==> src/rtl/tsc_pkg.sv <==
// Shared definitions for the 16-bit TSC CPU control path.
// Holds the opcode/funct constants, FSM state encoding, datapath select
// encodings, the control bundle and the instruction classifier.
// aluControl and the datapath use this package too.
package tsc_pkg;

  localparam int WORD_SIZE = 16;
  localparam int CNT_WIDTH = 16;

  localparam logic [3:0] OP_BNE   = 4'd0;
  localparam logic [3:0] OP_BEQ   = 4'd1;
  localparam logic [3:0] OP_BGZ   = 4'd2;
  localparam logic [3:0] OP_BLZ   = 4'd3;
  localparam logic [3:0] OP_ADI   = 4'd4;
  localparam logic [3:0] OP_ORI   = 4'd5;
  localparam logic [3:0] OP_LHI   = 4'd6;
  localparam logic [3:0] OP_LWD   = 4'd7;
  localparam logic [3:0] OP_SWD   = 4'd8;
  localparam logic [3:0] OP_JMP   = 4'd9;
  localparam logic [3:0] OP_JAL   = 4'd10;
  localparam logic [3:0] OP_RTYPE = 4'd15;

  localparam logic [5:0] FN_ALU_LAST = 6'd7;
  localparam logic [5:0] FN_JPR      = 6'd25;
  localparam logic [5:0] FN_JRL      = 6'd26;
  localparam logic [5:0] FN_WWD      = 6'd28;
  localparam logic [5:0] FN_HLT      = 6'd29;

  localparam logic [1:0] PCS_ALU    = 2'b00;
  localparam logic [1:0] PCS_ALUOUT = 2'b01;
  localparam logic [1:0] PCS_TARGET = 2'b10;
  localparam logic [1:0] PCS_RS     = 2'b11;

  localparam logic [1:0] SRCB_RT   = 2'b00;
  localparam logic [1:0] SRCB_ONE  = 2'b01;
  localparam logic [1:0] SRCB_SEXT = 2'b10;
  localparam logic [1:0] SRCB_ZEXT = 2'b11;

  localparam logic [1:0] RD_RT = 2'b00;
  localparam logic [1:0] RD_RD = 2'b01;
  localparam logic [1:0] RD_R2 = 2'b10;

  localparam logic [1:0] M2R_ALUOUT = 2'b00;
  localparam logic [1:0] M2R_MDR    = 2'b01;
  localparam logic [1:0] M2R_PC     = 2'b10;

  typedef enum logic [2:0] {
    S_IF, S_ID, S_EX, S_MEM, S_WB, S_HALT
  } state_t;

  typedef enum logic [3:0] {
    C_BRANCH, C_ALU_R, C_ADI, C_ORI, C_LHI, C_LWD, C_SWD,
    C_JMP, C_JAL, C_JPR, C_JRL, C_WWD, C_HLT, C_NOP
  } inst_class_t;

  typedef struct packed {
    logic       mem_read;
    logic       mem_write;
    logic       i_or_d;
    logic       ir_write;
    logic       pc_write;
    logic       pc_write_cond;
    logic [1:0] pc_source;
    logic       alu_src_a;
    logic [1:0] alu_src_b;
    logic       alu_add_force;
    logic       reg_write;
    logic [1:0] reg_dst;
    logic [1:0] mem_to_reg;
    logic       wwd;
    logic       is_halted;
  } ctrl_t;

  // Undefined opcodes and functs collapse to C_NOP so they retire from ID.
  function automatic inst_class_t inst_class(input logic [3:0] op, input logic [5:0] fn);
    inst_class_t c;
    c = C_NOP;
    case (op)
      OP_BNE, OP_BEQ, OP_BGZ, OP_BLZ: c = C_BRANCH;
      OP_ADI:   c = C_ADI;
      OP_ORI:   c = C_ORI;
      OP_LHI:   c = C_LHI;
      OP_LWD:   c = C_LWD;
      OP_SWD:   c = C_SWD;
      OP_JMP:   c = C_JMP;
      OP_JAL:   c = C_JAL;
      OP_RTYPE: begin
        if (fn <= FN_ALU_LAST) begin
          c = C_ALU_R;
        end else begin
          case (fn)
            FN_JPR:  c = C_JPR;
            FN_JRL:  c = C_JRL;
            FN_WWD:  c = C_WWD;
            FN_HLT:  c = C_HLT;
            default: c = C_NOP;
          endcase
        end
      end
      default: c = C_NOP;
    endcase
    return c;
  endfunction

endpackage

==> src/rtl/control_decode.sv <==
// Combinational control decode: state + opcode/funct (+ mem_ready in IF)
// -> datapath control bundle. No storage here.
module control_decode
  import tsc_pkg::*;
(
  input  state_t     state,
  input  logic [3:0] opcode,
  input  logic [5:0] funct,
  input  logic       mem_ready,
  output ctrl_t      ctrl
);

  inst_class_t cls;
  assign cls = inst_class(opcode, funct);

  // Per-state control decode; everything not named stays 0.
  always_comb begin
    ctrl = '0;
    case (state)
      S_IF: begin
        ctrl.mem_read      = 1'b1;
        ctrl.alu_src_b     = SRCB_ONE;
        ctrl.alu_add_force = 1'b1;
        // IR and PC+1 are committed only when the fetch actually completes.
        if (mem_ready) begin
          ctrl.ir_write  = 1'b1;
          ctrl.pc_write  = 1'b1;
          ctrl.pc_source = PCS_ALU;
        end
      end
      S_ID: begin
        // Speculatively compute the branch target into ALUOut.
        ctrl.alu_src_b     = SRCB_SEXT;
        ctrl.alu_add_force = 1'b1;
        case (cls)
          C_JMP: begin
            ctrl.pc_write  = 1'b1;
            ctrl.pc_source = PCS_TARGET;
          end
          C_JAL: begin
            ctrl.pc_write   = 1'b1;
            ctrl.pc_source  = PCS_TARGET;
            ctrl.reg_write  = 1'b1;
            ctrl.reg_dst    = RD_R2;
            ctrl.mem_to_reg = M2R_PC;
          end
          C_JPR: begin
            ctrl.pc_write  = 1'b1;
            ctrl.pc_source = PCS_RS;
          end
          C_JRL: begin
            ctrl.pc_write   = 1'b1;
            ctrl.pc_source  = PCS_RS;
            ctrl.reg_write  = 1'b1;
            ctrl.reg_dst    = RD_R2;
            ctrl.mem_to_reg = M2R_PC;
          end
          C_WWD:   ctrl.wwd = 1'b1;
          default: ;
        endcase
      end
      S_EX: begin
        case (cls)
          C_ALU_R: begin
            ctrl.alu_src_a = 1'b1;
            ctrl.alu_src_b = SRCB_RT;
          end
          // Immediate ALU ops take rs on port A; LHI ignores it.
          C_ADI, C_LHI: begin
            ctrl.alu_src_a = 1'b1;
            ctrl.alu_src_b = SRCB_SEXT;
          end
          C_ORI: begin
            ctrl.alu_src_a = 1'b1;
            ctrl.alu_src_b = SRCB_ZEXT;
          end
          C_LWD, C_SWD: begin
            ctrl.alu_src_a = 1'b1;
            ctrl.alu_src_b = SRCB_SEXT;
          end
          C_BRANCH: begin
            ctrl.alu_src_a     = 1'b1;
            ctrl.alu_src_b     = SRCB_RT;
            ctrl.pc_write_cond = 1'b1;
            ctrl.pc_source     = PCS_ALUOUT;
          end
          default: ;
        endcase
      end
      S_MEM: begin
        ctrl.i_or_d    = 1'b1;
        ctrl.mem_read  = (cls == C_LWD);
        ctrl.mem_write = (cls == C_SWD);
      end
      S_WB: begin
        ctrl.reg_write  = 1'b1;
        ctrl.reg_dst    = (cls == C_ALU_R) ? RD_RD : RD_RT;
        ctrl.mem_to_reg = (cls == C_LWD) ? M2R_MDR : M2R_ALUOUT;
      end
      S_HALT:  ctrl.is_halted = 1'b1;
      default: ;
    endcase
  end

endmodule

==> src/rtl/multicycle_control.sv <==
// Multicycle control FSM of the TSC CPU (IF/ID/EX/MEM/WB/HALT).
// Holds the state register, the latched opcode/funct and, when the
// CONTROL_INST_COUNT_EN macro is defined, the retired-instruction counter.
// All outputs are forced to 0 while reset is high.
module multicycle_control
  import tsc_pkg::*;
(
  input  logic       clk,
  input  logic       reset,
  input  logic [3:0] opcode,
  input  logic [5:0] funct,
  input  logic       bcond,
  input  logic       mem_ready,
  output logic       mem_read,
  output logic       mem_write,
  output logic       i_or_d,
  output logic       ir_write,
  output logic       pc_write,
  output logic       pc_write_cond,
  output logic [1:0] pc_source,
  output logic       alu_src_a,
  output logic [1:0] alu_src_b,
  output logic       alu_add_force,
  output logic       reg_write,
  output logic [1:0] reg_dst,
  output logic [1:0] mem_to_reg,
  output logic       wwd,
  output logic       is_halted
`ifdef CONTROL_INST_COUNT_EN
  ,
  output logic [CNT_WIDTH-1:0] num_inst
`endif
);

  state_t      state_reg, state_next;
  logic [3:0]  opcode_reg;
  logic [5:0]  funct_reg;
  logic [3:0]  opcode_eff;
  logic [5:0]  funct_eff;
  inst_class_t cls;
  ctrl_t       ctrl, ctrl_out;

  // The branch decision is applied in the datapath through pc_write_cond.
  logic unused_bcond;
  assign unused_bcond = bcond;

  // ID decodes the live IR fields; later states use the copy taken in ID.
  assign opcode_eff = (state_reg == S_ID) ? opcode : opcode_reg;
  assign funct_eff  = (state_reg == S_ID) ? funct  : funct_reg;
  assign cls        = inst_class(opcode_eff, funct_eff);

  // State register and opcode/funct latch.
  always_ff @(posedge clk) begin
    if (reset) begin
      state_reg  <= S_IF;
      opcode_reg <= '0;
      funct_reg  <= '0;
    end else begin
      state_reg <= state_next;
      if (state_reg == S_ID) begin
        opcode_reg <= opcode;
        funct_reg  <= funct;
      end
    end
  end

  // Next-state sequencing; memory states wait on mem_ready.
  always_comb begin
    state_next = state_reg;
    case (state_reg)
      S_IF: if (mem_ready) state_next = S_ID;
      S_ID: begin
        case (cls)
          C_JMP, C_JAL, C_JPR, C_JRL, C_WWD, C_NOP: state_next = S_IF;
          C_HLT:   state_next = S_HALT;
          default: state_next = S_EX;
        endcase
      end
      S_EX: begin
        case (cls)
          C_LWD, C_SWD:                 state_next = S_MEM;
          C_ALU_R, C_ADI, C_ORI, C_LHI: state_next = S_WB;
          default:                      state_next = S_IF;
        endcase
      end
      S_MEM:   if (mem_ready) state_next = (cls == C_LWD) ? S_WB : S_IF;
      S_WB:    state_next = S_IF;
      S_HALT:  state_next = S_HALT;
      default: state_next = S_IF;
    endcase
  end

  control_decode u_decode (
    .state     (state_reg),
    .opcode    (opcode_eff),
    .funct     (funct_eff),
    .mem_ready (mem_ready),
    .ctrl      (ctrl)
  );

  assign ctrl_out      = reset ? '0 : ctrl;
  assign mem_read      = ctrl_out.mem_read;
  assign mem_write     = ctrl_out.mem_write;
  assign i_or_d        = ctrl_out.i_or_d;
  assign ir_write      = ctrl_out.ir_write;
  assign pc_write      = ctrl_out.pc_write;
  assign pc_write_cond = ctrl_out.pc_write_cond;
  assign pc_source     = ctrl_out.pc_source;
  assign alu_src_a     = ctrl_out.alu_src_a;
  assign alu_src_b     = ctrl_out.alu_src_b;
  assign alu_add_force = ctrl_out.alu_add_force;
  assign reg_write     = ctrl_out.reg_write;
  assign reg_dst       = ctrl_out.reg_dst;
  assign mem_to_reg    = ctrl_out.mem_to_reg;
  assign wwd           = ctrl_out.wwd;
  assign is_halted     = ctrl_out.is_halted;

`ifdef CONTROL_INST_COUNT_EN
  logic                 inst_done;
  logic [CNT_WIDTH-1:0] num_inst_reg;

  // An instruction retires on its last cycle before IF, or on entering HALT.
  assign inst_done = (state_reg != S_IF) && (state_reg != S_HALT) &&
                     ((state_next == S_IF) || (state_next == S_HALT));

  // Retired-instruction counter, wraps naturally.
  always_ff @(posedge clk) begin
    if (reset) begin
      num_inst_reg <= '0;
    end else if (inst_done) begin
      num_inst_reg <= num_inst_reg + 1'b1;
    end
  end

  assign num_inst = num_inst_reg;
`endif

endmodule

==> config.mk <==
export PLATFORM = ihp-sg13g2
export DESIGN_NAME = multicycle_control
export DESIGN_NICKNAME = d
export VERILOG_FILES = /design/src/rtl/tsc_pkg.sv /design/src/rtl/control_decode.sv /design/src/rtl/multicycle_control.sv
export SDC_FILE = /design/constraint.sdc
export NUM_CORES = 1
export LEC_CHECK = 0
export ABC_AREA = 1
export BUFFER_PORTS_ARGS = -buffer_cell sg13g2_buf_2
export CAP_MARGIN = 20
export CORE_UTILIZATION = 53
export CTS_CLUSTER_SIZE = 6
export DETAILED_ROUTE_END_ITERATION = 10
export PLACE_DENSITY = 0.79
export SETUP_SLACK_MARGIN = 0.2
export SYNTH_ARGS = -nofsm -noshare
export SYNTH_HDL_FRONTEND = slang
export SYNTH_HIERARCHICAL = 1
export SYNTH_SLANG_ARGS = --single-unit
==> constraint.sdc <==
create_clock -name clk -period 1.8 [get_ports clk]
set_input_delay 0.09 -clock clk [delete_from_list [all_inputs] [get_ports clk]]
set_output_delay 0.09 -clock clk [all_outputs]
set_load 0.03 [all_outputs]
# == Word-level counts from Yosys, hierarchy flattened ==
# Index checks and enable logic that the tools add are counted.
# totals
reg_bits,13
in_bits,14
output_inout_bits,19
wordCells,87
# classes
order_cmp,1
eq_ne,35
n_mux,33
reduce_logical,15
# op_table
op,n
4-bit equality test (second input constant),10
4-bit one-hot mux with 9 select lines,1
4-bit by 3-bit equality test with 1-bit output (second input constant),8
6-bit by 5-bit equality test with 1-bit output (second input constant),4
19-bit two-way mux,1
4-bit by 2-bit equality test with 1-bit output (second input constant),4
4-bit OR reduction,4
3-bit one-hot mux with 5 select lines,1
3-bit two-way mux,4
3-bit one-hot mux with 2 select lines,2
3-bit one-hot mux with 4 select lines,1
2-bit OR reduction,6
1-bit two-way mux,10
5-bit one-hot mux with 2 select lines,1
3-bit one-hot mux with 3 select lines,1
4-bit by 1-bit equality test with 1-bit output (second input constant),2
4-bit logical NOT,2
4-bit two-way mux,2
2-bit one-hot mux with 2 select lines,2
3-bit by 2-bit equality test with 1-bit output (second input constant),2
3-bit equality test (second input constant),2
6-bit by 3-bit <= comparator with 1-bit output (second input constant),1
6-bit two-way mux,1
2-bit one-hot mux with 3 select lines,1
other kinds (8),11

# == Logic depth before layout (Yosys ltp) ==
# Gate-level depths: netlist of the first run.
# depth
word_depth,11
depth_mapped,18
mapped_depth_nobuf,17

# == Hierarchy ==
# The synthesis of the first run kept the hierarchy.
# modules_own_cells
module,n_inst,cells_per_inst,area_per_inst_um2,seq_area_each_um2
multicycle_control,1,195,2182.7,636.9
control_decode,1,91,774.7,0.0

# == Worst setup path after synthesis of the first run ==
# No wires, ideal clock.
# synth_timing
path_kind,register to output
from,register state_reg[2]
to,output port pc_write
arrival_time_ns,1.735
t_required_ns,1.710
path_slack_ns,-0.025
path_stages_with_launch,14
path_buffers,1
path_cell_list,dfrbpq_1 -> nor2_2 -> nand2_2 -> buf_8 -> o21ai_1 -> nand3_1 -> a21oi_2 -> nor2_2 -> nand2_2 -> nand3_1 -> nand2_1 -> nand2_2 -> nand3_1 -> nor2b_1
# synth_lines
item,line_no,text
from (decl),multicycle_control.sv:35,"state_t state_reg, state_next;"
from (signal assigned),multicycle_control.sv:59,state_reg <= state_next;
to (decl),multicycle_control.sv:18,"output logic pc_write,"

==> results.toml, run 1 <==
[status]
status = "complete, but fails checks"
violations = "negative setup slack"

[synthesis]
synthDistinctLibCells = 23
yosys_warnings = 4
ys_ff_latch = 13
synthTopCellsByArea = "dfrbpq_1 (22%), nand2_1 (13%), nor2b_1 (8.9%)"
yosysTopAreaCellShare_pct = 21.5
netlist_area_um2 = 2960
netlist_instances = 286
avgSynthCellArea_um2 = 10.3
ys_seq_area_share_pct = 21.5
yosysTopAreaCell = "dfrbpq_1"

[placement]
place_inst = 345
gp_congestion = 0.474
io_buffer_count = 31
dp_worst_setup_slack_ns = 0.0600
detailed_place_hpwl_mm = 4.76

[timing]
setup_tns_ns = -1.11
drv_fanout = 0
timing.final.crit_share_pct = 108
period_needed_ns = 1.95
fmax_mhz = 514
hold_viol = 0
tightest_slew_ns = 0.256
fin_ws_ns = -0.146
relSlewSlack_pct = 89.8
finClkSkew_ns = 0.00321
whs_ns = 0.142
slew_viol_final = 0
rsz0062_at_grt = "true"
setup_viol = 13

[layout]
finalNonFillerCells = 395
layout_commonest_cell = "buf_1"
largest_reg_flops = 6
final_util_pct = 77.6
drive_gt1_share_pct = 34.2
syn_to_final_growth_pct = 40.1
antenna-diode-count = 0
nNetsFinal = 410
final_cell_mix = "buf_1 (49), nand2_1 (45), buf_2 (36)"

[route]
wirelength_mm = 7.14
drcViolationCount = 0
viasPerCell = 5.44
drtIter0Drc = 199
drt-metal2-wl_mm = 3.89
dr_total_vias = 2149
drtPass1Iterations = 4
wl_metal4_um = 597
route.metal3.wl_mm = 2.65
wl_per_cell_um = 18.1
final_antenna_net_count = 0

[setup_path]
reg2reg_slack_ns = -0.03
start_kind = "register"
rr_endpoint = "state_reg[1]"
crit_chain = "nor2_2 > nand2_2 > buf_2 > o21ai_1 > buf_2 > buf_1 > buf_2 > nand2_2 > a21oi_2 > nor2_2 > nand2_2 > inv_2 > nand2b_2 > nand2_1 > nand2_2 > nand3_1 > nor2b_2 > buf_8"
cp_top_family = "simple AND/OR/NAND/NOR gates"
timing.rr.start = "state_reg[2]"
setup.worst_path.class = "reg2out"
r2r_cells = 20
critPathMaxStageDelay_ns = 0.21
critPathMaxFanout = 7
required_ns = 1.71
end_kind = "output port"
arrival_ns = 1.86
endpoint = "pc_write"
critPathMostFrequentCell = "nand2_2"
crit_start = "state_reg[1]"
path_buf_inv = 6
worstSetupPathDepth = 18
slowest_stage = "dfrbpq_2"

[die]
die_w_um = 110
die_y_um = 110
fp.coreArea_um2 = 5340
ios = 33
nWellTaps = 0
placementRows = 19
die_area_um2 = 12000
start_util_pct = 55.3

[min_path]
hold_start = "mem_ready"
hold_path_class = "in2reg"

[global_route]
grt_max_degree = 9
grt_use_total_pct = 7.16
antenna_found_initial = 0
grt_first_pass_wirelength_mm = 10.1
grt_pass1_vias = 1845
grt_overflow_total = 0

[power]
vdd_drop_max_mv = 4.91
p_clk_share_pct = 9.9
p_sw_uw = 540
p_leak_nw = 107
power_frac_comb_pct = 56.6
powerDensity_nw_per_um2 = 331
sequentialPowerShare_pct = 33.5
p_int_uw = 830
switching_share_pct = 39.4

[clock_tree]
postCtsHoldBufs = 0
clock_latency_ns = 0.18
cts.path.max_buffers = 2
clock_sinks = 13
clk_root_buffer_cell = "buf_4"
cts_tree = "done"
htree_levels = 1
cts_made_buffers = 3
clk_pin_slew_ns = 0.06

[run]
maxCapViolCount = 0
through the flow:
step / instance area (um^2) / total power, mW
floorplan: 3080 / 0.925
global placement: 3460 / 1.05
detailed placement: 3460 / 1.06
CTS: 3800 / 1.25
global route: 4140 / 1.45
finish: 4140 / 1.37
tightest hold or removal path: stages:
cell     delay, ns
buf_2         0.07
o21ai_1       0.10
a21oi_1       0.03
layout make-up:
cell class	instances	area [um^2]
Clock buffer	3	43.5
Clock inverter	1	5.44
Fill cell	243	1200
Inverter	42	265
Multi-Input combinational cell	224	2100
Sequential cell	13	642
Tie cell	13	94.3
Timing Repair Buffer	99	994
cell families (layout without fill, tap and decap cells):
group / after synthesis / count (layout) / share of synthesized area [%]
AND/OR/NAND/NOR: 194 / 194 / 57.4
buffers and inverters: 48 / 145 / 11.1
AO/OA/AOI/OAI: 30 / 30 / 9.75
flip-flops: 13 / 13 / 21.5
other: 1 / 13 / 0.245
metal layers:
| layer | global-route usage, % | share of wire, % | vias to the layer above |
|---|---|---|---|
| Metal4 | 0.240 | 8.4 | 0 |
| Metal1 | - | - | 1106 |
| Metal5 | 0 | 0 | - |
| Metal2 | 19.8 | 54 | 947 |
| Metal3 | 9.92 | 37 | 96 |
timing repair:
| item | 4_1_cts | 5_1_grt |
|---|---|---|
| setup buffers | 16 | 30 |
| endpoints found under the setup margin | 16 | 18 |
| gates resized for setup | 33 | 29 |
| pin swaps | 16 | 25 |
power groups by stage:
stage | Combinational (mW) | Clock (mW) | Sequential (mW)
finish | 0.776 | 0.136 | 0.458
global route | 0.847 | 0.146 | 0.460
CTS | 0.655 | 0.132 | 0.458
detailed placement | 0.594 | 0 | 0.463
global placement | 0.584 | 0 | 0.462
floorplan | 0.462 | 0 | 0.462
how the worst min path moves through the flow:
stage / to / slack [ns] / cells after the start
floorplan: state_reg[2] / 0.23 / 2
global placement: state_reg[2] / 0.33 / 3
detailed placement: state_reg[2] / 0.33 / 3
CTS: state_reg[2] / 0.14 / 3
global route: state_reg[2] / 0.14 / 3
finish: state_reg[2] / 0.14 / 3
cell usage after synthesis (all sizes together):
cell type  count
nand2         71
inv           42
nor2          40
nor2b         30
nand3         25
nor3          18
o21ai         17
a21oi         13
dfrbpq        13
nand2b         7
buf            6
nand3b         2
nor4           1
tiehi          1
No activity file was read; power rests on OpenSTA's default activity.
==> inputs of run 2 (changes only) <==
--- a/config.mk
+++ b/config.mk
@@ -8,12 +8,11 @@
 export ABC_AREA = 1
 export BUFFER_PORTS_ARGS = -buffer_cell sg13g2_buf_2
 export CAP_MARGIN = 20
-export CORE_UTILIZATION = 53
+export CORE_UTILIZATION = 49
 export CTS_CLUSTER_SIZE = 6
 export DETAILED_ROUTE_END_ITERATION = 10
-export PLACE_DENSITY = 0.79
+export PLACE_DENSITY = 0.77
 export SETUP_SLACK_MARGIN = 0.2
 export SYNTH_ARGS = -nofsm -noshare
 export SYNTH_HDL_FRONTEND = slang
-export SYNTH_HIERARCHICAL = 1
 export SYNTH_SLANG_ARGS = --single-unit
==> results.toml, run 2 <==
[timing]
timing.final.crit_share_pct = 108
finClkSkew_ns = 0.00220
fin_ws_ns = -0.137
setup_tns_ns = -0.902
relSlewSlack_pct = 90.8
fmax_mhz = 516
rsz0062_at_grt = "true"
setup_viol = 10
whs_ns = 0.0672
hold_viol = 0
period_needed_ns = 1.94
tightest_slew_ns = 0.231
slew_viol_final = 0
drv_fanout = 0

[clock_tree]
cts_made_buffers = 3
clk_root_buffer_cell = "buf_2"
cts_tree = "done"
cts.path.max_buffers = 2
clk_pin_slew_ns = 0.08
clock_sinks = 13
htree_levels = 1
clock_latency_ns = 0.17
postCtsHoldBufs = 0

[global_route]
grt_first_pass_wirelength_mm = 7.43
antenna_found_initial = 0
grt_use_total_pct = 6.62
grt_overflow_total = 0
grt_pass1_vias = 1296
grt_max_degree = 9

[layout]
finalNonFillerCells = 277
antenna-diode-count = 0
fin_area_um2 = 3180
nFillCells = 212
layout_commonest_cell = "buf_2"
nNetsFinal = 292
final_util_pct = 75.7
syn_to_final_growth_pct = 50.0
final_cell_mix = "buf_2 (36), nand2_1 (30), buf_1 (29)"
drive_gt1_share_pct = 39.0
largest_reg_flops = 6

[setup_path]
rr_endpoint = "state_reg[2]"
start_kind = "register"
critPathMaxFanout = 6
critPathMostFrequentCell = "buf_2"
arrival_ns = 1.85
setup.worst_path.class = "reg2out"
required_ns = 1.71
cp_top_family = "simple AND/OR/NAND/NOR gates"
slowest_stage = "dfrbpq_2"
end_kind = "output port"
r2r_cells = 18
path_buf_inv = 5
crit_start = "state_reg[1]"
timing.rr.start = "state_reg[1]"
reg2reg_slack_ns = -0.11
crit_chain = "buf_1 > nor3_2 > buf_8 > nand2_1 > nand2_2 > nand2_2 > nor3_2 > buf_2 > nand3_1 > nor2b_2 > buf_2 > nor2_1 > nand3_1 > nor2_1 > buf_2"
critPathMaxStageDelay_ns = 0.22

[die]
start_util_pct = 50.5
nWellTaps = 0
die_area_um2 = 10100
die_y_um = 101
die_w_um = 101
fp.coreArea_um2 = 4190
placementRows = 17
ios = 33

[synthesis]
yosysTopAreaCellShare_pct = 30.1
netlist_instances = 190
synthDistinctLibCells = 25
synthTopCellsByArea = "dfrbpq_1 (30%), nand2_1 (14%), nor2_1 (11%)"
avgSynthCellArea_um2 = 11.1
synthTopCellsByCount = "nand2_1 (41), nor2_1 (33), inv_1 (18)"
netlist_area_um2 = 2120
yosysMostFrequentCell = "nand2_1"
yosysTopAreaCell = "dfrbpq_1"
ys_seq_area_share_pct = 30.1
ys_ff_latch = 13
synthFlopType = "dfrbpq_1"
yosys_warnings = 1

[power]
vdd_drop_max_mv = 4.84
powerDensity_nw_per_um2 = 490
p_total_mw = 1.56
p_leak_nw = 87.5

[route]
final_antenna_net_count = 0
drtIter0Drc = 130
wirelength_mm = 5.80
wl_per_cell_um = 20.9
viasPerCell = 5.38
drcViolationCount = 0
dr_total_vias = 1491
drtPass1Iterations = 4

[placement]
dp_worst_setup_slack_ns = 0.0642
detailed_place_hpwl_mm = 3.53
place_inst = 243
io_buffer_count = 31
placed_cell_area_um2 = 2570
gp_congestion = 0.459

[min_path]
hold-path-endpoint = "funct_reg[0]"
hold_path_class = "in2reg"
hold_depth = 2
hold_start = "reset"

[run]
maxCapViolCount = 0

[status]
status = "complete, but fails checks"
violations = "negative setup slack"
run 2: changes by cell type in the layout (fill, tap and decap cells not counted), sizes merged, moves of 9 or more:
cell	previous run	this run
buf	102	80
inv	43	23
nor2b	30	5
nor3	18	7
nand3	25	16
nand2	71	52
o21ai	17	6
run 2: worst reg2reg max path: cells and delay by family (launching register included):
kind                   cells  stage delay [ns]
AO/OA/AOI/OAI              1             0.07
buffers and inverters      6             0.54
flip-flops                 1             0.22
AND/OR/NAND/NOR           11             0.96
run 2: logic make-up after synthesis:
family          Yosys count  share of synthesized area [%]
compound gates           14                           6.17
flops                    13                           30.1
simple gates            134                           53.6
buf+inv                  28                           9.85
other cells               1                          0.343
run 2: cell type report:
type | count | area (um^2) | area share (%)
clock buffers | 3 | 27.2 | 0.857
tie cells | 13 | 94.3 | 2.97
multi-input cells | 148 | 1390 | 43.6
inverters | 22 | 145 | 4.57
repair buffers | 77 | 876 | 27.6
flip-flops and latches | 13 | 642 | 20.2
clock inverters | 1 | 5.44 | 0.171
run 2: what timing repair did:
action | 4_1_cts | 5_1_grt
setup endpoints to repair | 13 | 15
resized for setup | 33 | 35
cloned | 0 | 0
pin swaps | 14 | 20
setup buffers | 14 | 16
run 2: report_power, final:
part           total, mW  switching [mW]  internal [mW]
clock network     0.0968          0.0615         0.0353
registers          0.500          0.0217          0.478
logic              0.960           0.542          0.418
total               1.56           0.625          0.931
run 2: how the worst max path moves through the flow:
stage	endpoint	slack, ns	cells after the start
after floorplan	pc_write	0.21	16
after global placement	pc_write	0.09	18
after detailed placement	pc_write	0.06	17
after CTS	pc_write	0.004	18
after global routing	reg_dst[0]	-0.31	17
final	reg_dst[0]	-0.14	15
run 2: per-layer routing:
metal   up-vias  share of wire, %  wire (um)  track usage [%]
Metal2      640                56       3250             18.7
Metal3       92                33       1940             9.05
Metal4        0                11        615                0
Metal5        -                 0          0                0
Metal1      759                 -          -                -
==> inputs of run 3 (changes only) <==
--- a/config.mk
+++ b/config.mk
@@ -8,10 +8,13 @@
 export ABC_AREA = 1
 export BUFFER_PORTS_ARGS = -buffer_cell sg13g2_buf_2
 export CAP_MARGIN = 20
-export CORE_UTILIZATION = 49
+export CELL_PAD_IN_SITES_DETAIL_PLACEMENT = 1
+export CELL_PAD_IN_SITES_GLOBAL_PLACEMENT = 2
+export CORE_UTILIZATION = 28
 export CTS_CLUSTER_SIZE = 6
 export DETAILED_ROUTE_END_ITERATION = 10
-export PLACE_DENSITY = 0.77
+export GPL_ROUTABILITY_DRIVEN = 1
+export PLACE_DENSITY_LB_ADDON = 0.1
 export SETUP_SLACK_MARGIN = 0.2
 export SYNTH_ARGS = -nofsm -noshare
 export SYNTH_HDL_FRONTEND = slang
==> results.toml, run 3 (same netlist as run 2, synthesis figures left out) <==
[status]
status = "complete, but fails checks"
violations = "negative setup slack"

[layout]
final_cell_mix = "buf_2 (35), buf_1 (29), nand2_2 (27)"
drive_gt1_share_pct = 41.1
layout_commonest_cell = "buf_2"
antenna-diode-count = 0
nNetsFinal = 295
fin_area_um2 = 3240
final_util_pct = 45.2
syn_to_final_growth_pct = 53.2
largest_reg_flops = 6

[setup_path]
required_ns = 1.71
arrival_ns = 1.85
reg2reg_slack_ns = 0.02
end_kind = "output port"
critPathMaxFanout = 8
rr_endpoint = "state_reg[2]"
r2r_cells = 18
setup.worst_path.class = "reg2out"
start_kind = "register"
timing.rr.start = "state_reg[1]"

[placement]
detailed_place_hpwl_mm = 4.63
gp_congestion = 0.473
io_buffer_count = 31
placed_cell_area_um2 = 2570

[route]
drtPass1Iterations = 4
wirelength_mm = 6.13
drcViolationCount = 0
viasPerCell = 4.98
drtIter0Drc = 53
dr_total_vias = 1394
wl_per_cell_um = 21.9
final_antenna_net_count = 0

[timing]
fmax_mhz = 517
tightest_slew_ns = 0.213
finClkSkew_ns = 0.00137
relSlewSlack_pct = 91.5
rsz0062_at_grt = "true"
fin_ws_ns = -0.136
timing.final.crit_share_pct = 108
period_needed_ns = 1.94
setup_viol = 8
slew_viol_final = 0
hold_viol = 0
whs_ns = 0.0618
drv_fanout = 0

[global_route]
grt_first_pass_wirelength_mm = 9.52
grt_overflow_total = 0
grt_pass1_vias = 1525
grt_use_total_pct = 5.72
grt_max_degree = 9
antenna_found_initial = 0

[power]
vdd_drop_max_mv = 13.1
p_leak_nw = 240
p_total_mw = 1.60
powerDensity_nw_per_um2 = 493

[die]
die_w_um = 122
die_y_um = 122
nWellTaps = 0
placementRows = 22
die_area_um2 = 14900
fp.coreArea_um2 = 7190
start_util_pct = 29.5
ios = 33

[clock_tree]
htree_levels = 1
postCtsHoldBufs = 0
cts_tree = "done"
cts_made_buffers = 3
clk_pin_slew_ns = 0.05
clock_sinks = 13
cts.path.max_buffers = 2
clock_latency_ns = 0.18
clk_root_buffer_cell = "buf_4"

[run]
maxCapViolCount = 0

[min_path]
hold_path_class = "in2reg"
hold_depth = 2
hold_start = "reset"
hold-path-endpoint = "funct_reg[1]"
run 3: changes by cell type in the layout (fill, tap and decap cells not counted), sizes merged:
cell / delta
buf: +3
run 3: worst max-delay path by stage:
stage                 start    endpoint  slack [ns]  cells after the start
3_3_place_gp   state_reg[0]    pc_write       -0.02                     16
4_1_cts        state_reg[0]  reg_dst[0]       -0.06                     14
5_1_grt        state_reg[0]  reg_dst[0]       -0.28                     16
3_5_place_dp   state_reg[0]    pc_write       -0.13                     17
6_report       state_reg[1]   reg_write       -0.14                     17
2_1_floorplan  state_reg[2]    pc_write        0.21                     16
run 3: what timing repair did:
action                     in CTS  in global routing
gates resized for setup        52                 21
cloned                          0                  0
setup buffers                  24                  7
setup endpoints to repair      17                 17
pin swaps                      28                 18
run 3: critical path, cell delays in order (launching register included):
cell,delay [ns]
dfrbpq_2,0.22
inv_4,0.03
nand3_1,0.08
buf_4,0.10
buf_8,0.08
o21ai_1,0.11
buf_2,0.13
nor2_2,0.07
nand2_2,0.07
nand2_2,0.05
nand2_2,0.05
nand2_2,0.07
nor2b_2,0.08
nand2b_1,0.12
buf_2,0.11
a21oi_2,0.08
nand2b_1,0.11
buf_8,0.10
run 3: area by class of cell:
cell class | count | area, um^2
clock buffer | 3 | 43.5
multi-input combinational | 148 | 1400
clock inverter | 1 | 5.44
inverter | 22 | 140
tie | 13 | 94.3
timing repair buffer | 80 | 918
fill | 560 | 3940
sequential | 13 | 642
run 3: report_power, final:
part | internal [mW] | total, mW | switching (mW)
combinational | 0.431 | 0.967 | 0.535
clock | 0.0633 | 0.129 | 0.0651
sequential | 0.482 | 0.504 | 0.0223
run 3: stage by stage:
| stage | cells | setup TNS (ns) | setup WS, ns |
|---|---|---|---|
| after floorplan | 202 | 0 | 0.214 |
| after global placement | 245 | -0.0226 | -0.0226 |
| after detailed placement | 245 | -0.754 | -0.128 |
| after CTS | 273 | -0.157 | -0.0571 |
| after global routing | 280 | -2.33 | -0.278 |
| final | 280 | -0.584 | -0.136 |
run 3: per-layer routing:
metal   track usage (%)  wire (um)
Metal4                0         71
Metal2             16.0       3830
Metal5                0          0
Metal3             7.85       2230
